`src/rtl/pc_unit_pkg.sv`:
```
// Shared types for the fetch-stage program-counter unit.
// Holds default widths, the next-PC select encoding and the address type.
package pc_pkg;

    localparam int DEF_ADDR_W = 32;
    localparam int DEF_INC    = 4;

    typedef logic [DEF_ADDR_W-1:0] addr_t;

    typedef enum logic [1:0] {
        SEL_SEQ,
        SEL_REDIR,
        SEL_RET,
        SEL_HOLD
    } next_sel_t;

endpackage

```
`src/rtl/pc_unit_if.sv`:
```
// Control/status bundle between the PC unit and its neighbours.
// master: hazard/branch side drives stall, redirect, call, ret and
// reads pc, pc_plus and RAS status. slave: the PC unit itself.
interface pc_unit_if #(
    parameter int ADDR_W    = 32,
    parameter int RAS_DEPTH = 4
);
    localparam int CNT_W = $clog2(RAS_DEPTH + 1);

    logic              stall;
    logic              redirect_valid;
    logic [ADDR_W-1:0] redirect_addr;
    logic              call;
    logic              ret;
    logic [ADDR_W-1:0] pc;
    logic [ADDR_W-1:0] pc_plus;
    logic [CNT_W-1:0]  ras_count;
    logic              ras_empty;
    logic              ras_full;
    logic              ras_err;

    modport master (
        output stall, redirect_valid, redirect_addr, call, ret,
        input  pc, pc_plus, ras_count, ras_empty, ras_full, ras_err
    );

    modport slave (
        input  stall, redirect_valid, redirect_addr, call, ret,
        output pc, pc_plus, ras_count, ras_empty, ras_full, ras_err
    );

endinterface

```
`src/rtl/pc_unit_ras.sv`:
```
// Circular return-address stack with saturating count and sticky error.
// Ports: clk, rst_n, push/pop strobes, push_data, top (newest entry),
// count (valid entries), err (pop-when-empty or push-when-full seen).
module ras_stack #(
    parameter  int ADDR_W    = 32,
    parameter  int RAS_DEPTH = 4,
    localparam int PTR_W     = (RAS_DEPTH > 1) ? $clog2(RAS_DEPTH) : 1,
    localparam int CNT_W     = $clog2(RAS_DEPTH + 1)
) (
    input  logic              clk,
    input  logic              rst_n,
    input  logic              push,
    input  logic              pop,
    input  logic [ADDR_W-1:0] push_data,
    output logic [ADDR_W-1:0] top,
    output logic [CNT_W-1:0]  count,
    output logic              err
);

    logic [ADDR_W-1:0] mem [RAS_DEPTH];
    logic [PTR_W-1:0]  ptr_r;
    logic [PTR_W-1:0]  ptr_inc;
    logic [PTR_W-1:0]  ptr_dec;
    logic [CNT_W-1:0]  cnt_r;
    logic              err_r;
    logic              full;
    logic              empty;

    // ptr_r is the next free slot; the newest entry sits one below it.
    // Wrapping the pointer lets a push when full overwrite the oldest.
    always_comb begin
        ptr_inc = ptr_r + PTR_W'(1);
        ptr_dec = ptr_r - PTR_W'(1);
        if (ptr_r == PTR_W'(RAS_DEPTH - 1))
            ptr_inc = '0;
        if (ptr_r == '0)
            ptr_dec = PTR_W'(RAS_DEPTH - 1);
    end

    assign full  = (cnt_r == CNT_W'(RAS_DEPTH));
    assign empty = (cnt_r == '0);

    // Entry contents carry no reset value.
    always_ff @(posedge clk) begin
        if (push && rst_n)
            mem[ptr_r] <= push_data;
    end

    always_ff @(posedge clk or negedge rst_n) begin
        if (!rst_n) begin
            ptr_r <= '0;
            cnt_r <= '0;
            err_r <= 1'b0;
        end else if (push) begin
            ptr_r <= ptr_inc;
            if (full)
                err_r <= 1'b1;
            else
                cnt_r <= cnt_r + CNT_W'(1);
        end else if (pop) begin
            if (empty) begin
                err_r <= 1'b1;
            end else begin
                ptr_r <= ptr_dec;
                cnt_r <= cnt_r - CNT_W'(1);
            end
        end
    end

    assign top   = mem[ptr_dec];
    assign count = cnt_r;
    assign err   = err_r;

endmodule

```
`src/rtl/pc_unit.sv`:
```
// Fetch-stage program counter: sequential advance, stall, redirect, RAS.
// Ports: clk, rst_n, and bus (slave) carrying control in, pc/status out.
module pc_unit
    import pc_pkg::*;
#(
    parameter  int                ADDR_W    = DEF_ADDR_W,
    parameter  logic [ADDR_W-1:0] RESET_VEC = '0,
    parameter  int                INC       = DEF_INC,
    parameter  int                RAS_DEPTH = 4,
    localparam int                CNT_W     = $clog2(RAS_DEPTH + 1)
) (
    input  logic clk,
    input  logic rst_n,
    pc_unit_if.slave bus
);

    logic [ADDR_W-1:0] pc_r;
    logic [ADDR_W-1:0] pc_plus;
    logic [ADDR_W-1:0] pc_next;
    logic [ADDR_W-1:0] ras_top;
    logic [CNT_W-1:0]  ras_cnt;
    logic              ras_empty;
    logic              push;
    logic              pop;
    next_sel_t         sel;

    // Wraps modulo 2^ADDR_W by construction.
    assign pc_plus = pc_r + ADDR_W'(INC);

    // Redirect outranks stall, stall outranks ret, so push and pop
    // can never coincide.
    assign push = bus.redirect_valid & bus.call;
    assign pop  = ~bus.redirect_valid & ~bus.stall & bus.ret;

    assign ras_empty = (ras_cnt == '0);

    always_comb begin
        sel = SEL_SEQ;
        unique case (1'b1)
            bus.redirect_valid:           sel = SEL_REDIR;
            (!bus.redirect_valid &&
             bus.stall):                  sel = SEL_HOLD;
            (pop && !ras_empty):          sel = SEL_RET;
            default:                      sel = SEL_SEQ;
        endcase
    end

    always_comb begin
        pc_next = pc_plus;
        unique case (sel)
            SEL_REDIR: pc_next = bus.redirect_addr;
            SEL_HOLD:  pc_next = pc_r;
            SEL_RET:   pc_next = ras_top;
            SEL_SEQ:   pc_next = pc_plus;
            default:   pc_next = pc_plus;
        endcase
    end

    always_ff @(posedge clk or negedge rst_n) begin
        if (!rst_n)
            pc_r <= RESET_VEC;
        else
            pc_r <= pc_next;
    end

    ras_stack #(
        .ADDR_W    (ADDR_W),
        .RAS_DEPTH (RAS_DEPTH)
    ) u_ras (
        .clk       (clk),
        .rst_n     (rst_n),
        .push      (push),
        .pop       (pop),
        .push_data (pc_plus),
        .top       (ras_top),
        .count     (ras_cnt),
        .err       (bus.ras_err)
    );

    assign bus.pc        = pc_r;
    assign bus.pc_plus   = pc_plus;
    assign bus.ras_count = ras_cnt;
    assign bus.ras_empty = ras_empty;
    assign bus.ras_full  = (ras_cnt == CNT_W'(RAS_DEPTH));

endmodule

```
`src/flat_wrapper.sv`:
```
// flat-port wrapper written by rule: the top's interface ports become plain ports
module pc_unit_flat import pc_pkg::*;
#(
    parameter  int                ADDR_W    = DEF_ADDR_W,
    parameter  logic [ADDR_W-1:0] RESET_VEC = '0,
    parameter  int                INC       = DEF_INC,
    parameter  int                RAS_DEPTH = 4,
    localparam int                CNT_W     = $clog2(RAS_DEPTH + 1)
)
  (clk, rst_n, bus_stall, bus_redirect_valid, bus_redirect_addr, bus_call, bus_ret, bus_pc, bus_pc_plus, bus_ras_count, bus_ras_empty, bus_ras_full, bus_ras_err);
  pc_unit_if #(.ADDR_W(ADDR_W), .RAS_DEPTH(RAS_DEPTH)) bus_i ();
  input  logic clk;
  input  logic rst_n;
  input wire logic [$bits(bus_i.stall)-1:0] bus_stall;
  input wire logic [$bits(bus_i.redirect_valid)-1:0] bus_redirect_valid;
  input wire logic [$bits(bus_i.redirect_addr)-1:0] bus_redirect_addr;
  input wire logic [$bits(bus_i.call)-1:0] bus_call;
  input wire logic [$bits(bus_i.ret)-1:0] bus_ret;
  output wire logic [$bits(bus_i.pc)-1:0] bus_pc;
  output wire logic [$bits(bus_i.pc_plus)-1:0] bus_pc_plus;
  output wire logic [$bits(bus_i.ras_count)-1:0] bus_ras_count;
  output wire logic [$bits(bus_i.ras_empty)-1:0] bus_ras_empty;
  output wire logic [$bits(bus_i.ras_full)-1:0] bus_ras_full;
  output wire logic [$bits(bus_i.ras_err)-1:0] bus_ras_err;
  assign bus_i.stall = bus_stall;
  assign bus_i.redirect_valid = bus_redirect_valid;
  assign bus_i.redirect_addr = bus_redirect_addr;
  assign bus_i.call = bus_call;
  assign bus_i.ret = bus_ret;
  assign bus_pc = bus_i.pc;
  assign bus_pc_plus = bus_i.pc_plus;
  assign bus_ras_count = bus_i.ras_count;
  assign bus_ras_empty = bus_i.ras_empty;
  assign bus_ras_full = bus_i.ras_full;
  assign bus_ras_err = bus_i.ras_err;
  pc_unit #(.ADDR_W(ADDR_W), .RESET_VEC(RESET_VEC), .INC(INC), .RAS_DEPTH(RAS_DEPTH)) u_core (.clk(clk), .rst_n(rst_n), .bus(bus_i));
endmodule
```
`config.mk`:
```
export PLATFORM = asap7
export DESIGN_NAME = pc_unit_flat
export DESIGN_NICKNAME = d
export VERILOG_FILES = /design/src/rtl/pc_unit_pkg.sv /design/src/rtl/pc_unit_if.sv /design/src/rtl/pc_unit_ras.sv /design/src/rtl/pc_unit.sv /design/src/flat_wrapper.sv
export SDC_FILE = /design/constraint.sdc
export NUM_CORES = 1
export LEC_CHECK = 0
export ABC_AREA = 1
export BUFFER_PORTS_ARGS = -buffer_cell BUFx4_ASAP7_75t_R
export CAP_MARGIN = 10
export CORE_MARGIN = 1
export CORE_UTILIZATION = 50
export CORNER = WC
export CTS_CLUSTER_SIZE = 16
export DETAILED_ROUTE_END_ITERATION = 8
export PLACE_DENSITY = 0.71
export SLEW_MARGIN = 20
export SYNTH_ARGS = -nofsm -noshare
export SYNTH_HDL_FRONTEND = slang
export SYNTH_HIERARCHICAL = 1
export SYNTH_MINIMUM_KEEP_SIZE = 0
export SYNTH_SLANG_ARGS = --single-unit
export TNS_END_PERCENT = 5
```
`constraint.sdc`:
```
# times in ps, capacitances in fF
create_clock -name clk -period 670 [get_ports clk]
set_input_delay 33.5 -clock clk [delete_from_list [all_inputs] [get_ports clk]]
set_output_delay 33.5 -clock clk [all_outputs]
set_load 0.5 [all_outputs]
```
# Word-level counts from Yosys, hierarchy flattened
# Memory sizes are Yosys's and may differ from the RTL's.
# Index checks and enable logic that the tools add are counted.
# classes
eq_ne	8
add_sub_neg	5
bitwise	5
reduce_logical	13
n_mux	17
# ops
operator	count
$pmux W32 S3	1
$add A32 B3 Y32 const B	1
$mux W3	4
$mux W2	5
$eq A2 B2 Y1 const B	3
$mux W1	6
$ne A2 B2 Y1 const B	3
$pmux W2 S3	1
$reduce_and A3 Y1	2
$logic_not A2 Y1	2
$reduce_bool A2 Y1	2
$add A3 B1 Y3 const B	1
$and A1 B1 Y1	3
$eq A3 B3 Y1 const B	1
$logic_and A1 B1 Y1	3
$logic_not A3 Y1	1
$sub A3 B1 Y3 const B	1
$add A2 B1 Y2 const B	1
$eq A2 B1 Y1 const B	1
$logic_not A1 Y1	2
$not A1 Y1	2
$reduce_and A2 Y1	1
$sub A2 B1 Y2 const B	1
# word_totals
memories	1
ramBits	128
regBits	38
elab_cells	53
# mem_list
name	depth	width	rd	rd_ports_with_merged_regs	write_ports	line	text
u_core.u_ras.mem	4	32	1	0	1	pc_unit_ras.sv:20	logic [ADDR_W-1:0] mem [RAS_DEPTH];

# Depth between registers and ports, before layout
# Gate-level depths: netlist of run 1.
# logic_depth
depth_word	7
depth_mapped	10

# Modules after synthesis
# The synthesis of run 1 kept the hierarchy.
# by_module_without_submodules
module	cells_per_inst	seq_area_each_um2	area_per_inst_um2	instances
ras_stack	671	39.599	90.104	1
pc_unit	377	12.131	47.443	1

# Worst setup path after synthesis of run 1
# No wires, ideal clock.
# synth_timing
path_kind	register to register
start	register u_core.pc_r[2], in the netlist u_core/bus.pc[2]
end	memory u_core.u_ras.mem[0][20]
stages_incl_launch_ff	10
n_path_buf	0
path_slack_ps	172.5
t_arrival_ps	468.8
setup_ps	28.8
t_required_ps	641.2
path_cell_list	DFFASRHQNx1 > NOR2x2 > NAND2x2 > NOR2x1 > NAND2x1 > INVx1 > AOI21x1 > OR2x2 > AND3x1 > AO21x1
# synth_via
elab_chain_len	1
# synth_lines
item	line	text
from (decl)	pc_unit.sv:17	logic [ADDR_W-1:0] pc_r;
from (signal assigned)	pc_unit.sv:63	pc_r <= pc_next;
$add A32 B3 Y32	pc_unit.sv:28	assign pc_plus = pc_r + ADDR_W'(INC);
named net bus_pc_plus[20]	flat_wrapper.sv:20	output wire logic [$bits(bus_i.pc_plus)-1:0] bus_pc_plus;
to (decl)	pc_unit_ras.sv:20	
# The timed path passes the listed nets, and every way through them passes these cells.

# Final worst setup path of run 1
# layout_timing
start	register u_core.pc_r[5], in the netlist u_core/bus.pc[5]
end	output port bus_pc_plus[23]
# layout_via
elab_chain_len	1
# layout_lines
item	line
$add A32 B3 Y32	pc_unit.sv:28
to (decl)	flat_wrapper.sv:20
# No other way between the ends.

==> results.md, run 1 <==
- Post-synthesis xor/xnor area fraction: 2.215%
- Number of port buffers: 107
- Ys Warns: 34
- Total routed wirelength: 2883 um
- Routability Congestion: 0.5854
- Number of gates resized after cts: 0
- Final hold slack: 4.537 ps
- ANT cells: 0
- Complex-gate fraction of the synthesized area: 26.33%
- Clock power share: 15.1%
- GR Util All Layers: 10.19%
- Combinational power share: 44.6%
- Worst Skew: 9.835 ps
- Worst Setup Start Kind: flop
- Root Driver: BUFx4
- H-tree levels: 4
- TritonRoute pass-1 iters: 3
- GRT overflow: 0
- Switching Power: 0.4342 mW
- Cell Area, Synth: 137.5 um2
- DRC: 0
- Top-count cell post-synth: NOR2x1
- Setup crit end: bus_pc_plus[23]
- Cell taking the most area after synthesis: DFFHQNx1
- Post-synthesis register bit count: 166
- Measured slew at the worst slew-check pin: 243.9 ps
- CP endpoint kind: primary output
- Top cells by count, synth: NOR2x1 (168), DFFHQNx1 (128), INVx1 (117)
- Avg Inst Size Synth: 0.1312 um2
- Top cells by area, synth: DFFHQNx1 (27%), NOR2x1 (11%), DFFASRHQNx1 (10%), AO21x2 (6.2%), NAND2x1 (5.5%)
- Pin count of the biggest net entering global routing: 65
- Flop-to-flop setup slack: 102 ps
- Rows: 61
- Setup TNS Final: 0 ps
- Crit-path max FO: 5
- Initial Util: 50.54%
- Final hold viol count: 0
- CTS Buf Count: 17
- Via count: 9480
- CTS tree: done
- Simple-gate share of the synthesized area: 24.30%
- Crit path DAT: 589 ps
- Area fraction of the dominant cell type after synthesis: 27.14%
- Largest family of logic cells by synthesized area: compound AO/OA/AOI/OAI gates
- Clock buffer depth: 2
- Fmax: 1608 MHz
- Sw frac: 33.92%
- Pint: 0.8443 mW
- Ys async rst share: 22.89%
- Routed WL per cell: 2.114 um
- DIE AREA: 345.4 um2
- CP Launch Point: u_core/bus.pc[5]
- Proportion of power drawn by flip-flops and latches: 40.3%
- Worst-path clk slew: 24 ps
- Register area share after synthesis: 37.61%
- Vias in the first global route: 8683
- Setup repair after global routing missed its margin: false
- Starting DRT DRC Count: 164
- Clock sink count: 166
- Ports: 108
- Core area: 272.2 um2
- Final Max Tran Viols: 0
- Final min period: 622.0 ps
- Final setup viols: 0
- Adder-cell share of the synthesized area: 0%
- Layout cell share with drive strength beyond 1: 34.70%
- Final ANT Viol Nets: 0
- Layout area overhead: 14.74%
- CP Class: reg2out
- Status: finished, final reports clean
- Worst Path Required: 637 ps
- Tcrit/Tclk final: 92.84%
- Top FF cell, synth: DFFHQNx1
- PwrDens: 8111 nW/um2
- MaxCap Viol Count: 0
- # fillers: 1462
- Reg-to-Reg End: u_core/bus.pc[8]
- Routed vias/inst: 6.950
- Distinct cells, synth: 35
- Final #Nets: 1269
- Maximum vdd drop: 3591 uV
- Cell depth of the worst flop-to-flop path: 9
- Die W: 18.59 um
- Leak: 1646 nW
- Post-Syn Instances: 1048
- DP Wirelength: 1988 um
- Die H: 18.59 um
- Hold Path Class: in2reg
- Worst r2r src: u_core/u_ras/ptr_r[0]
- First-pass GRT wire length: 4482 um
- Slew margin rel.: 23.77%
- Skew-Pair Late Insertion Delay: 125 ps
## how the worst min path moves through the flow
stage	start	end	cells past startpoint
after CTS	bus_redirect_addr[0]	u_core/bus.pc[0]	4
after detailed placement	rst_n	u_core/bus.pc[5]	1
after global routing	bus_redirect_addr[0]	u_core/bus.pc[0]	4
after global placement	rst_n	u_core/bus.pc[5]	1
after floorplan	rst_n	u_core/bus.pc[0]	0
final	bus_stall	u_core/u_ras/err	5
## registers in the layout (all words and copies together) (netlist names)
| register | cells |
|---|---|
| u_core/u_ras/mem | 128 |
| u_core/u_ras/err | 1 |
| u_core/bus.pc | 32 |
| u_core/u_ras/ptr_r | 2 |
| u_core/u_ras/count | 3 |
## layer usage
metal / wire [um] / share of wire (%) / vias up / global-route usage [%]
M7: 0 / 0 / - / 0
M6: 0 / 0 / 0 / 0
M5: 55 / 1.9 / 0 / 2.034
M4: 227 / 7.9 / 61 / 2.535
M3: 1419 / 49 / 476 / 20.96
M2: 1180 / 41 / 5203 / 24.05
M1: - / - / 3740 / -
## placed cells by master (no fill, tap or decap), types with 6 or more instances in the layout
cell	Yosys	routed
BUFx10	0	17
BUFx2	30	83
OAI22x1	20	20
AND3x1	14	14
AO22x1	24	24
AO21x1	73	73
AOI22x1	9	9
NOR2x1	168	168
AO21x2	84	84
AOI21x1	38	38
TIEHIx1	2	38
NOR2x2	6	6
DFFASRHQNx1	38	38
INVx1	117	117
XOR2x2	19	19
AOI221x1	22	22
OA21x2	22	22
OAI21x1	18	18
NAND2x1	86	86
OR2x2	22	22
AND2x2	38	38
DFFHQNx1	128	128
BUFx4	0	108
NAND3x1	9	9
## layout make-up
class / instances / area [um2] / area share [%]
multi-input combinational: 693 / 72.68 / 46.05
sequential: 166 / 51.73 / 32.78
timing repair buffer: 194 / 17.96 / 11.38
inverter: 121 / 5.351 / 3.390
clock buffer: 23 / 4.301 / 2.725
tap: 122 / 3.558 / 2.254
tie: 38 / 1.662 / 1.053
clock inverter: 7 / 0.5832 / 0.3695
## worst max-delay path: stages (launching register included)
cell         delay (ps)
DFFASRHQNx1         126
NOR2x1               54
NAND2x2              51
NOR2x1               49
NAND2x1              37
INVx1                27
NAND2x1              31
AND2x2               47
BUFx4                40
## logic make-up (layout without fill, tap and decap cells)
group,Yosys count,count (layout)
other,2,38
flip-flops,166,166
AO/OA/AOI/OAI,313,313
XOR/XNOR,19,19
buffers and inverters,187,345
AND/OR/NAND/NOR,361,361
## what timing repair did
action                                 in CTS  in global routing
endpoints found under the hold margin      45                  2
hold buffers                               65                  2
setup buffers                               0                  1
setup endpoints to repair                   0                  5
## power groups by stage
stage	Sequential [mW]	Clock [mW]	Combinational [mW]
floorplan	0.509	0	0.478
global placement	0.524	0	0.553
detailed placement	0.524	0	0.559
CTS	0.517	0.195	0.569
global route	0.523	0.202	0.599
finish	0.516	0.193	0.570
## metrics by stage
stage | utilization [%] | power (mW) | area, um2 | setup WS [ps] | cells
after floorplan | - | 0.9876 | 139.1 | 172.5 | 1084
after global placement | 54.08 | 1.077 | 147.2 | 145.4 | 1262
after detailed placement | 54.16 | 1.083 | 147.4 | 128.5 | 1264
after CTS | 57.70 | 1.281 | 157.0 | 8.367 | 1359
after global routing | 57.99 | 1.324 | 157.8 | 18.80 | 1364
final | 57.99 | 1.280 | 157.8 | 47.96 | 1364
(Power assumes the default switching activity.)
==> run 2, diff against run 1 <==
--- a/config.mk
+++ b/config.mk
@@ -8,12 +8,11 @@
 export ABC_AREA = 1
 export BUFFER_PORTS_ARGS = -buffer_cell BUFx4_ASAP7_75t_R
 export CAP_MARGIN = 10
-export CORE_MARGIN = 1
 export CORE_UTILIZATION = 50
 export CORNER = WC
 export CTS_CLUSTER_SIZE = 16
 export DETAILED_ROUTE_END_ITERATION = 8
-export PLACE_DENSITY = 0.71
+export PLACE_DENSITY = 0.69
 export SLEW_MARGIN = 20
 export SYNTH_ARGS = -nofsm -noshare
 export SYNTH_HDL_FRONTEND = slang
==> results.md, run 2 (same netlist as run 1, synthesis figures left out) <==
- Skew-Pair Late Insertion Delay: 127 ps (was 125 ps)
- FF+latch area: 51.73 um2 (unchanged)
- Final Instance Area: 159.9 um2 (was 157.8 um2)
- Buffers & Inverters on Critical Path: 1 (was 2)
- Max reg flops: 128 (unchanged)
- CTS Buf Count: 17 (unchanged)
- Setup slack after layout: 50.25 ps (was 47.96 ps)
- GRT overflow: 0 (unchanged)
- Status: finished, final reports clean (unchanged)
- Setup TNS Final: 0 ps (unchanged)
- Worst Skew: 9.652 ps (was 9.835 ps)
- Proportion of power drawn by flip-flops and latches: 39.7% (was 40.3%)
- MaxCap Viol Count: 0 (unchanged)
- Worst-path clk slew: 24 ps (about the same)
- Pin count of the biggest net entering global routing: 65 (unchanged)
- Slowest cell on crit path: DFFASRHQNx1 (unchanged)
- Vias in the first global route: 8849 (was 8683)
- Number of port buffers: 107 (unchanged)
- Crit-path cells: NOR2x1 > NAND2x2 > NOR2x2 > NAND2x1 > NOR3x1 > OR2x2 > BUFx4 (was NOR2x1 > NAND2x2 > NOR2x1 > NAND2x1 > INVx1 > NAND2x1 > AND2x2 > BUFx4)
- Worst Path Required: 637 ps (about the same)
- Commonest cells after routing, fill and taps aside: NOR2x1 (168), DFFHQNx1 (128), INVx1 (117) (unchanged)
- Via count: 9515 (was 9480)
- Ports: 108 (unchanged)
- Sw frac: 33.81% (was 33.92%)
- Routed vias/inst: 6.925 (was 6.950)
- TritonRoute pass-1 iters: 3 (unchanged)
- Starting DRT DRC Count: 155 (was 164)
- Final hold viol count: 0 (unchanged)
- Crit-path max FO: 5 (unchanged)
- First-pass GRT wire length: 4548 um (was 4482 um)
- Leak: 1711 nW (was 1646 nW)
- Layout cell share with drive strength beyond 1: 35.22% (was 34.70%)
- Final ANT Viol Nets: 0 (unchanged)
- Worst path max stage delay: 122 ps (was 126 ps)
- Cell family with most CP delay: simple AND/OR/NAND/NOR gates (unchanged)
- CP Class: reg2out (unchanged)
- Final Max Tran Viols: 0 (unchanged)
- CTS tree: done (unchanged)
- Combinational power share: 43.9% (was 44.6%)
- Placed Area: 147.7 um2 (was 147.4 um2)
- Rows: 61 (unchanged)
- DIE AREA: 345.4 um2 (unchanged)
- # fillers: 1435 (was 1462)
- Core area: 272.2 um2 (unchanged)
- Most flops, register: u_core/u_ras/mem (unchanged)
- Routed WL per cell: 2.132 um (was 2.114 um)
- Clock buffer depth: 2 (unchanged)
- Pint: 0.8601 mW (was 0.8443 mW)
- Total routed wirelength: 2929 um (was 2883 um)
- Die W: 18.59 um (unchanged)
- Clock power share: 16.5% (was 15.1%)
- CP endpoint kind: primary output (unchanged)
- Most common cell after layout, fill and taps aside: NOR2x1 (unchanged)
- Number of gates resized after cts: 0 (unchanged)
- Maximum vdd drop: 3799 uV (was 3591 uV)
- Measured slew at the worst slew-check pin: 242.3 ps (was 243.9 ps)
- Switching Power: 0.4402 mW (was 0.4342 mW)
- Worst Setup Start Kind: flop (unchanged)
- Clock sink count: 166 (unchanged)
- ANT cells: 0 (unchanged)
- Fmax: 1614 MHz (was 1608 MHz)
- Crit path DAT: 586 ps (was 589 ps)
- Final min period: 619.7 ps (was 622.0 ps)
- Initial Util: 50.54% (unchanged)
- Final setup viols: 0 (unchanged)
- DP Wirelength: 2033 um (was 1988 um)
- Dpl ws: 127.3 ps (was 128.5 ps)
- Power, Total: 1.302 mW (was 1.280 mW)
- Cell depth of the worst flop-to-flop path: 8 (was 9)
- Instance count on the critical path: 7 (was 8)
- Hold Crit Depth: 4 (was 5)
- Tcrit/Tclk final: 92.50% (was 92.84%)
- Slew margin rel.: 24.29% (was 23.77%)
- Setup repair after global routing missed its margin: false (unchanged)
- Root Driver: BUFx4 (unchanged)
- GR Util All Layers: 10.36% (was 10.19%)
- Die H: 18.59 um (unchanged)
- Area occupied by multi-input gates: 72.68 um2 (unchanged)
- Layout area overhead: 16.26% (was 14.74%)
- PwrDens: 8142 nW/um2 (was 8111 nW/um2)
- Routability Congestion: 0.5933 (was 0.5854)
- DRC: 0 (unchanged)
- Final #Nets: 1277 (was 1269)
- H-tree levels: 4 (unchanged)
- Hold Path Class: in2reg (unchanged)
[run 2: worst paths after layout]
| kind | slack, ps | endpoint | startpoint |
|---|---|---|---|
| min in group asynchronous | 22 | u_core/bus.pc[1] | rst_n |
| max in group asynchronous | 559 | u_core/bus.pc[14] | rst_n |
| worst max register to register | 106 | u_core/bus.pc[0] | u_core/u_ras/count[0] |
| worst min register to register | 81 | u_core/u_ras/err | u_core/u_ras/err |
| worst max-delay path | 50 | bus_pc_plus[31] | u_core/bus.pc[5] |
| worst min-delay path | 3 | u_core/bus.pc[30] | bus_redirect_valid |
[run 2: area by class of cell]
type	count	share of cell area [%]
multi-input combinational	693	45.45
sequential	166	32.35
timing repair buffer	202	11.97
inverter	121	3.346
clock buffer	25	3.063
tap	122	2.225
tie	38	1.039
clock inverter	7	0.5562
[run 2: routing by layer]
layer	up-vias	track usage, %	share of wire (%)	wire length, um
M2	5236	24.27	41	1204
M7	-	0	0	0
M4	67	2.455	7.2	212
M3	454	21.71	50	1464
M6	0	0	0	0
M1	3758	-	-	-
M5	0	1.916	1.6	48
[run 2: worst min-delay path, cell delays in order]
cell      delay (ps)
BUFx4             47
AOI221x1          24
BUFx2             28
AOI21x1           13
[run 2: repair_timing]
action	4_1_cts	5_1_grt
hold buffers	71	0
setup endpoints to repair	0	6
hold endpoints to repair	45	0
setup buffers	0	1
[run 2: power groups by stage]
stage          Sequential (mW)  Clock (mW)  Combinational (mW)
5_1_grt                  0.524       0.224               0.601
3_3_place_gp             0.524           0               0.557
6_report                 0.516       0.215               0.571
4_1_cts                  0.517       0.216               0.570
3_5_place_dp             0.524           0               0.560
2_1_floorplan            0.509           0               0.478
[run 2: metrics by stage]
stage	instances	utilization [%]	hold WS, ps
3_5_place_dp	1266	54.25	47.97
3_3_place_gp	1266	54.25	47.96
2_1_floorplan	1084	-	5.252
6_report	1374	58.76	2.791
4_1_cts	1369	58.28	0.4179
5_1_grt	1374	58.76	0.7561
==> run 3, diff against run 2 <==
==> constraint.sdc (replaced) <==
# times in ps, capacitances in fF
create_clock -name clk -period 730 [get_ports clk]
set_input_delay 36.5 -clock clk [delete_from_list [all_inputs] [get_ports clk]]
set_output_delay 36.5 -clock clk [all_outputs]
set_load 0.5 [all_outputs]
==> results.md, run 3 (same netlist as run 1, synthesis figures left out) <==
- CTS Buf Count: 17 (unchanged)
- Hold Path Class: in2reg (unchanged)
- Most common cell after layout, fill and taps aside: NOR2x1 (unchanged)
- Worst hold path endpoint: u_core/bus.pc[31] (was u_core/bus.pc[30])
- Reg-to-Reg End: u_core/bus.pc[30] (was u_core/bus.pc[0])
- Initial Util: 50.54% (unchanged)
- TritonRoute pass-1 iters: 4 (was 3)
- Dpl ws: 190.1 ps (was 127.3 ps)
- Slew margin rel.: 23.24% (was 24.29%)
- Vias in the first global route: 8929 (was 8849)
- Dpl cells: 1261 (was 1266)
- CP endpoint kind: primary output (unchanged)
- Tcrit/Tclk final: 90.57%
- H-tree levels: 4 (unchanged)
- Starting DRT DRC Count: 204 (was 155)
- Setup TNS Final: 0 ps (unchanged)
- Pin count of the biggest net entering global routing: 65 (unchanged)
- Final min period: 661.1 ps
- Layout cell share with drive strength beyond 1: 34.81% (was 35.22%)
- Root Driver: BUFx4 (unchanged)
- Final Instance Area: 158.4 um2 (was 159.9 um2)
- Skew-Pair Late Insertion Delay: 127 ps (about the same)
- Final Core Density: 58.21% (was 58.76%)
- Final hold viol count: 0 (unchanged)
- CTS tree: done (unchanged)
- Final Max Tran Viols: 0 (unchanged)
- Via count: 9522 (was 9515)
- Ports: 108 (unchanged)
- Final hold slack: 3.491 ps (was 2.791 ps)
- Clock buffer depth: 2 (unchanged)
- Final #Nets: 1269 (was 1277)
- Rows: 61 (unchanged)
- Max reg flops: 128 (unchanged)
- CP Class: reg2out (unchanged)
- DRC: 0 (unchanged)
- Worst Skew: 9.743 ps (was 9.652 ps)
- Layout area overhead: 15.17% (was 16.26%)
- Crit-path max FO: 10 (was 5)
- Setup repair after global routing missed its margin: false (unchanged)
- Slowest cell on crit path: DFFASRHQNx1 (unchanged)
- Core area: 272.2 um2 (unchanged)
- Setup slack after layout: 68.85 ps (was 50.25 ps)
- Most flops, register: u_core/u_ras/mem (unchanged)
- Maximum vdd drop: 3311 uV (was 3799 uV)
- Hold Crit Depth: 4 (unchanged)
- Layout Cells excl Fill: 1366 (was 1374)
- Die W: 18.59 um (unchanged)
- Commonest cells after routing, fill and taps aside: NOR2x1 (168), DFFHQNx1 (128), INVx1 (117) (unchanged)
- First-pass GRT wire length: 4652 um (was 4548 um)
- Clock sink count: 166 (unchanged)
- Leak: 1662 nW (was 1711 nW)
- GR Util All Layers: 10.65% (was 10.36%)
- Status: finished, final reports clean (unchanged)
- Cell depth of the worst flop-to-flop path: 9 (was 8)
- # fillers: 1472 (was 1435)
- Power, Total: 1.182 mW (was 1.302 mW)
- PwrDens: 7462 nW/um2 (was 8142 nW/um2)
- Routed vias/inst: 6.971 (was 6.925)
- ANT cells: 0 (unchanged)
- Placed Area: 147.1 um2 (was 147.7 um2)
- Worst-path clk slew: 26 ps (was 24 ps)
- Flop-to-flop setup slack: 179 ps (was 106 ps)
- Measured slew at the worst slew-check pin: 245.6 ps (was 242.3 ps)
- Routed WL per cell: 2.187 um (was 2.132 um)
- MaxCap Viol Count: 0 (unchanged)
- Worst Setup Start Kind: flop (unchanged)
- Routability Congestion: 0.6011 (was 0.5933)
- Number of port buffers: 107 (unchanged)
- CP Launch Point: u_core/bus.pc[2] (was u_core/bus.pc[5])
- Worst Path Required: 694 ps (was 637 ps)
- DIE AREA: 345.4 um2 (unchanged)
- Die H: 18.59 um (unchanged)
- Fmax: 1513 MHz
- Crit-path most repeated cell: NAND2x1
- Total routed wirelength: 2987 um (was 2929 um)
- DP Wirelength: 2010 um (was 2033 um)
- GRT overflow: 0 (unchanged)
- Final ANT Viol Nets: 0 (unchanged)
- Final setup viols: 0 (unchanged)
- Worst r2r src: u_core/u_ras/count[0] (unchanged)
- Crit path DAT: 625 ps (was 586 ps)
- Hold_sp: bus_redirect_valid (unchanged)
- Worst path max stage delay: 145 ps (was 122 ps)
- Crit-path cells: NOR2x2 > NAND2x2 > NOR2x1 > NAND2x1 > INVx1 > NAND2x1 > AND2x2 > BUFx4 (was NOR2x1 > NAND2x2 > NOR2x2 > NAND2x1 > NOR3x1 > OR2x2 > BUFx4)
==> run 3: cell count changes in the layout (fill, tap and decap cells not counted) <==
cell	delta
INVx6	+4
INVx3	-1
BUFx8	+1
INVx4	+1
INVx5	-1
BUFx6f	-1
BUFx16f	-1
BUFx2	-7
BUFx12f	-1
BUFx4f	-2
INVx8	+2
BUFx24	-2
==> run 3: layer usage <==
metal | vias up | GRT usage [%] | wire [um]
M1 | 3742 | - | -
M2 | 5224 | 25.51 | 1226
M3 | 492 | 21.92 | 1470
M4 | 64 | 2.307 | 236
M5 | 0 | 2.082 | 53
M6 | 0 | 0 | 0
M7 | - | 0 | 0
==> run 3: final cells by class <==
cell class	instances	area (um2)	share of cell area [%]
multi-input cells	693	72.68	45.88
flip-flops and latches	166	51.73	32.66
repair buffers	194	18.05	11.39
inverters	121	5.351	3.378
clock buffers	20	3.820	2.411
well taps	122	3.558	2.246
tie cells	38	1.662	1.049
clock inverters	12	1.560	0.9848
==> run 3: worst max path at each step <==
stage                         endpoint  slack (ps)  cells after the start
5_1_grt                bus_pc_plus[23]          29                      8
6_report               bus_pc_plus[23]          69                      8
2_1_floorplan  u_core/u_ras/mem[0][20]         232                      9
4_1_cts                bus_pc_plus[23]          65                      8
3_3_place_gp   u_core/u_ras/mem[0][20]         203                      9
3_5_place_dp   u_core/u_ras/mem[0][20]         190                      9
==> run 3: power breakdown <==
| part | switching [mW] | internal (mW) | total [mW] |
|---|---|---|---|
| registers | 0.0875 | 0.387 | 0.475 |
| clock network | 0.0915 | 0.0939 | 0.185 |
| logic | 0.234 | 0.287 | 0.522 |
| total | 0.413 | 0.768 | 1.18 |
==> run 3: what timing repair did <==
item	4_1_cts	5_1_grt
setup buffers	0	0
hold endpoints to repair	70	0
hold buffers	71	0
==> run 3: worst max-delay path, delay by kind of cell, from the launching register on <==
family / cells / cell delay (ps)
buf+inv: 2 / 67
simple gates: 6 / 281
flops: 1 / 145
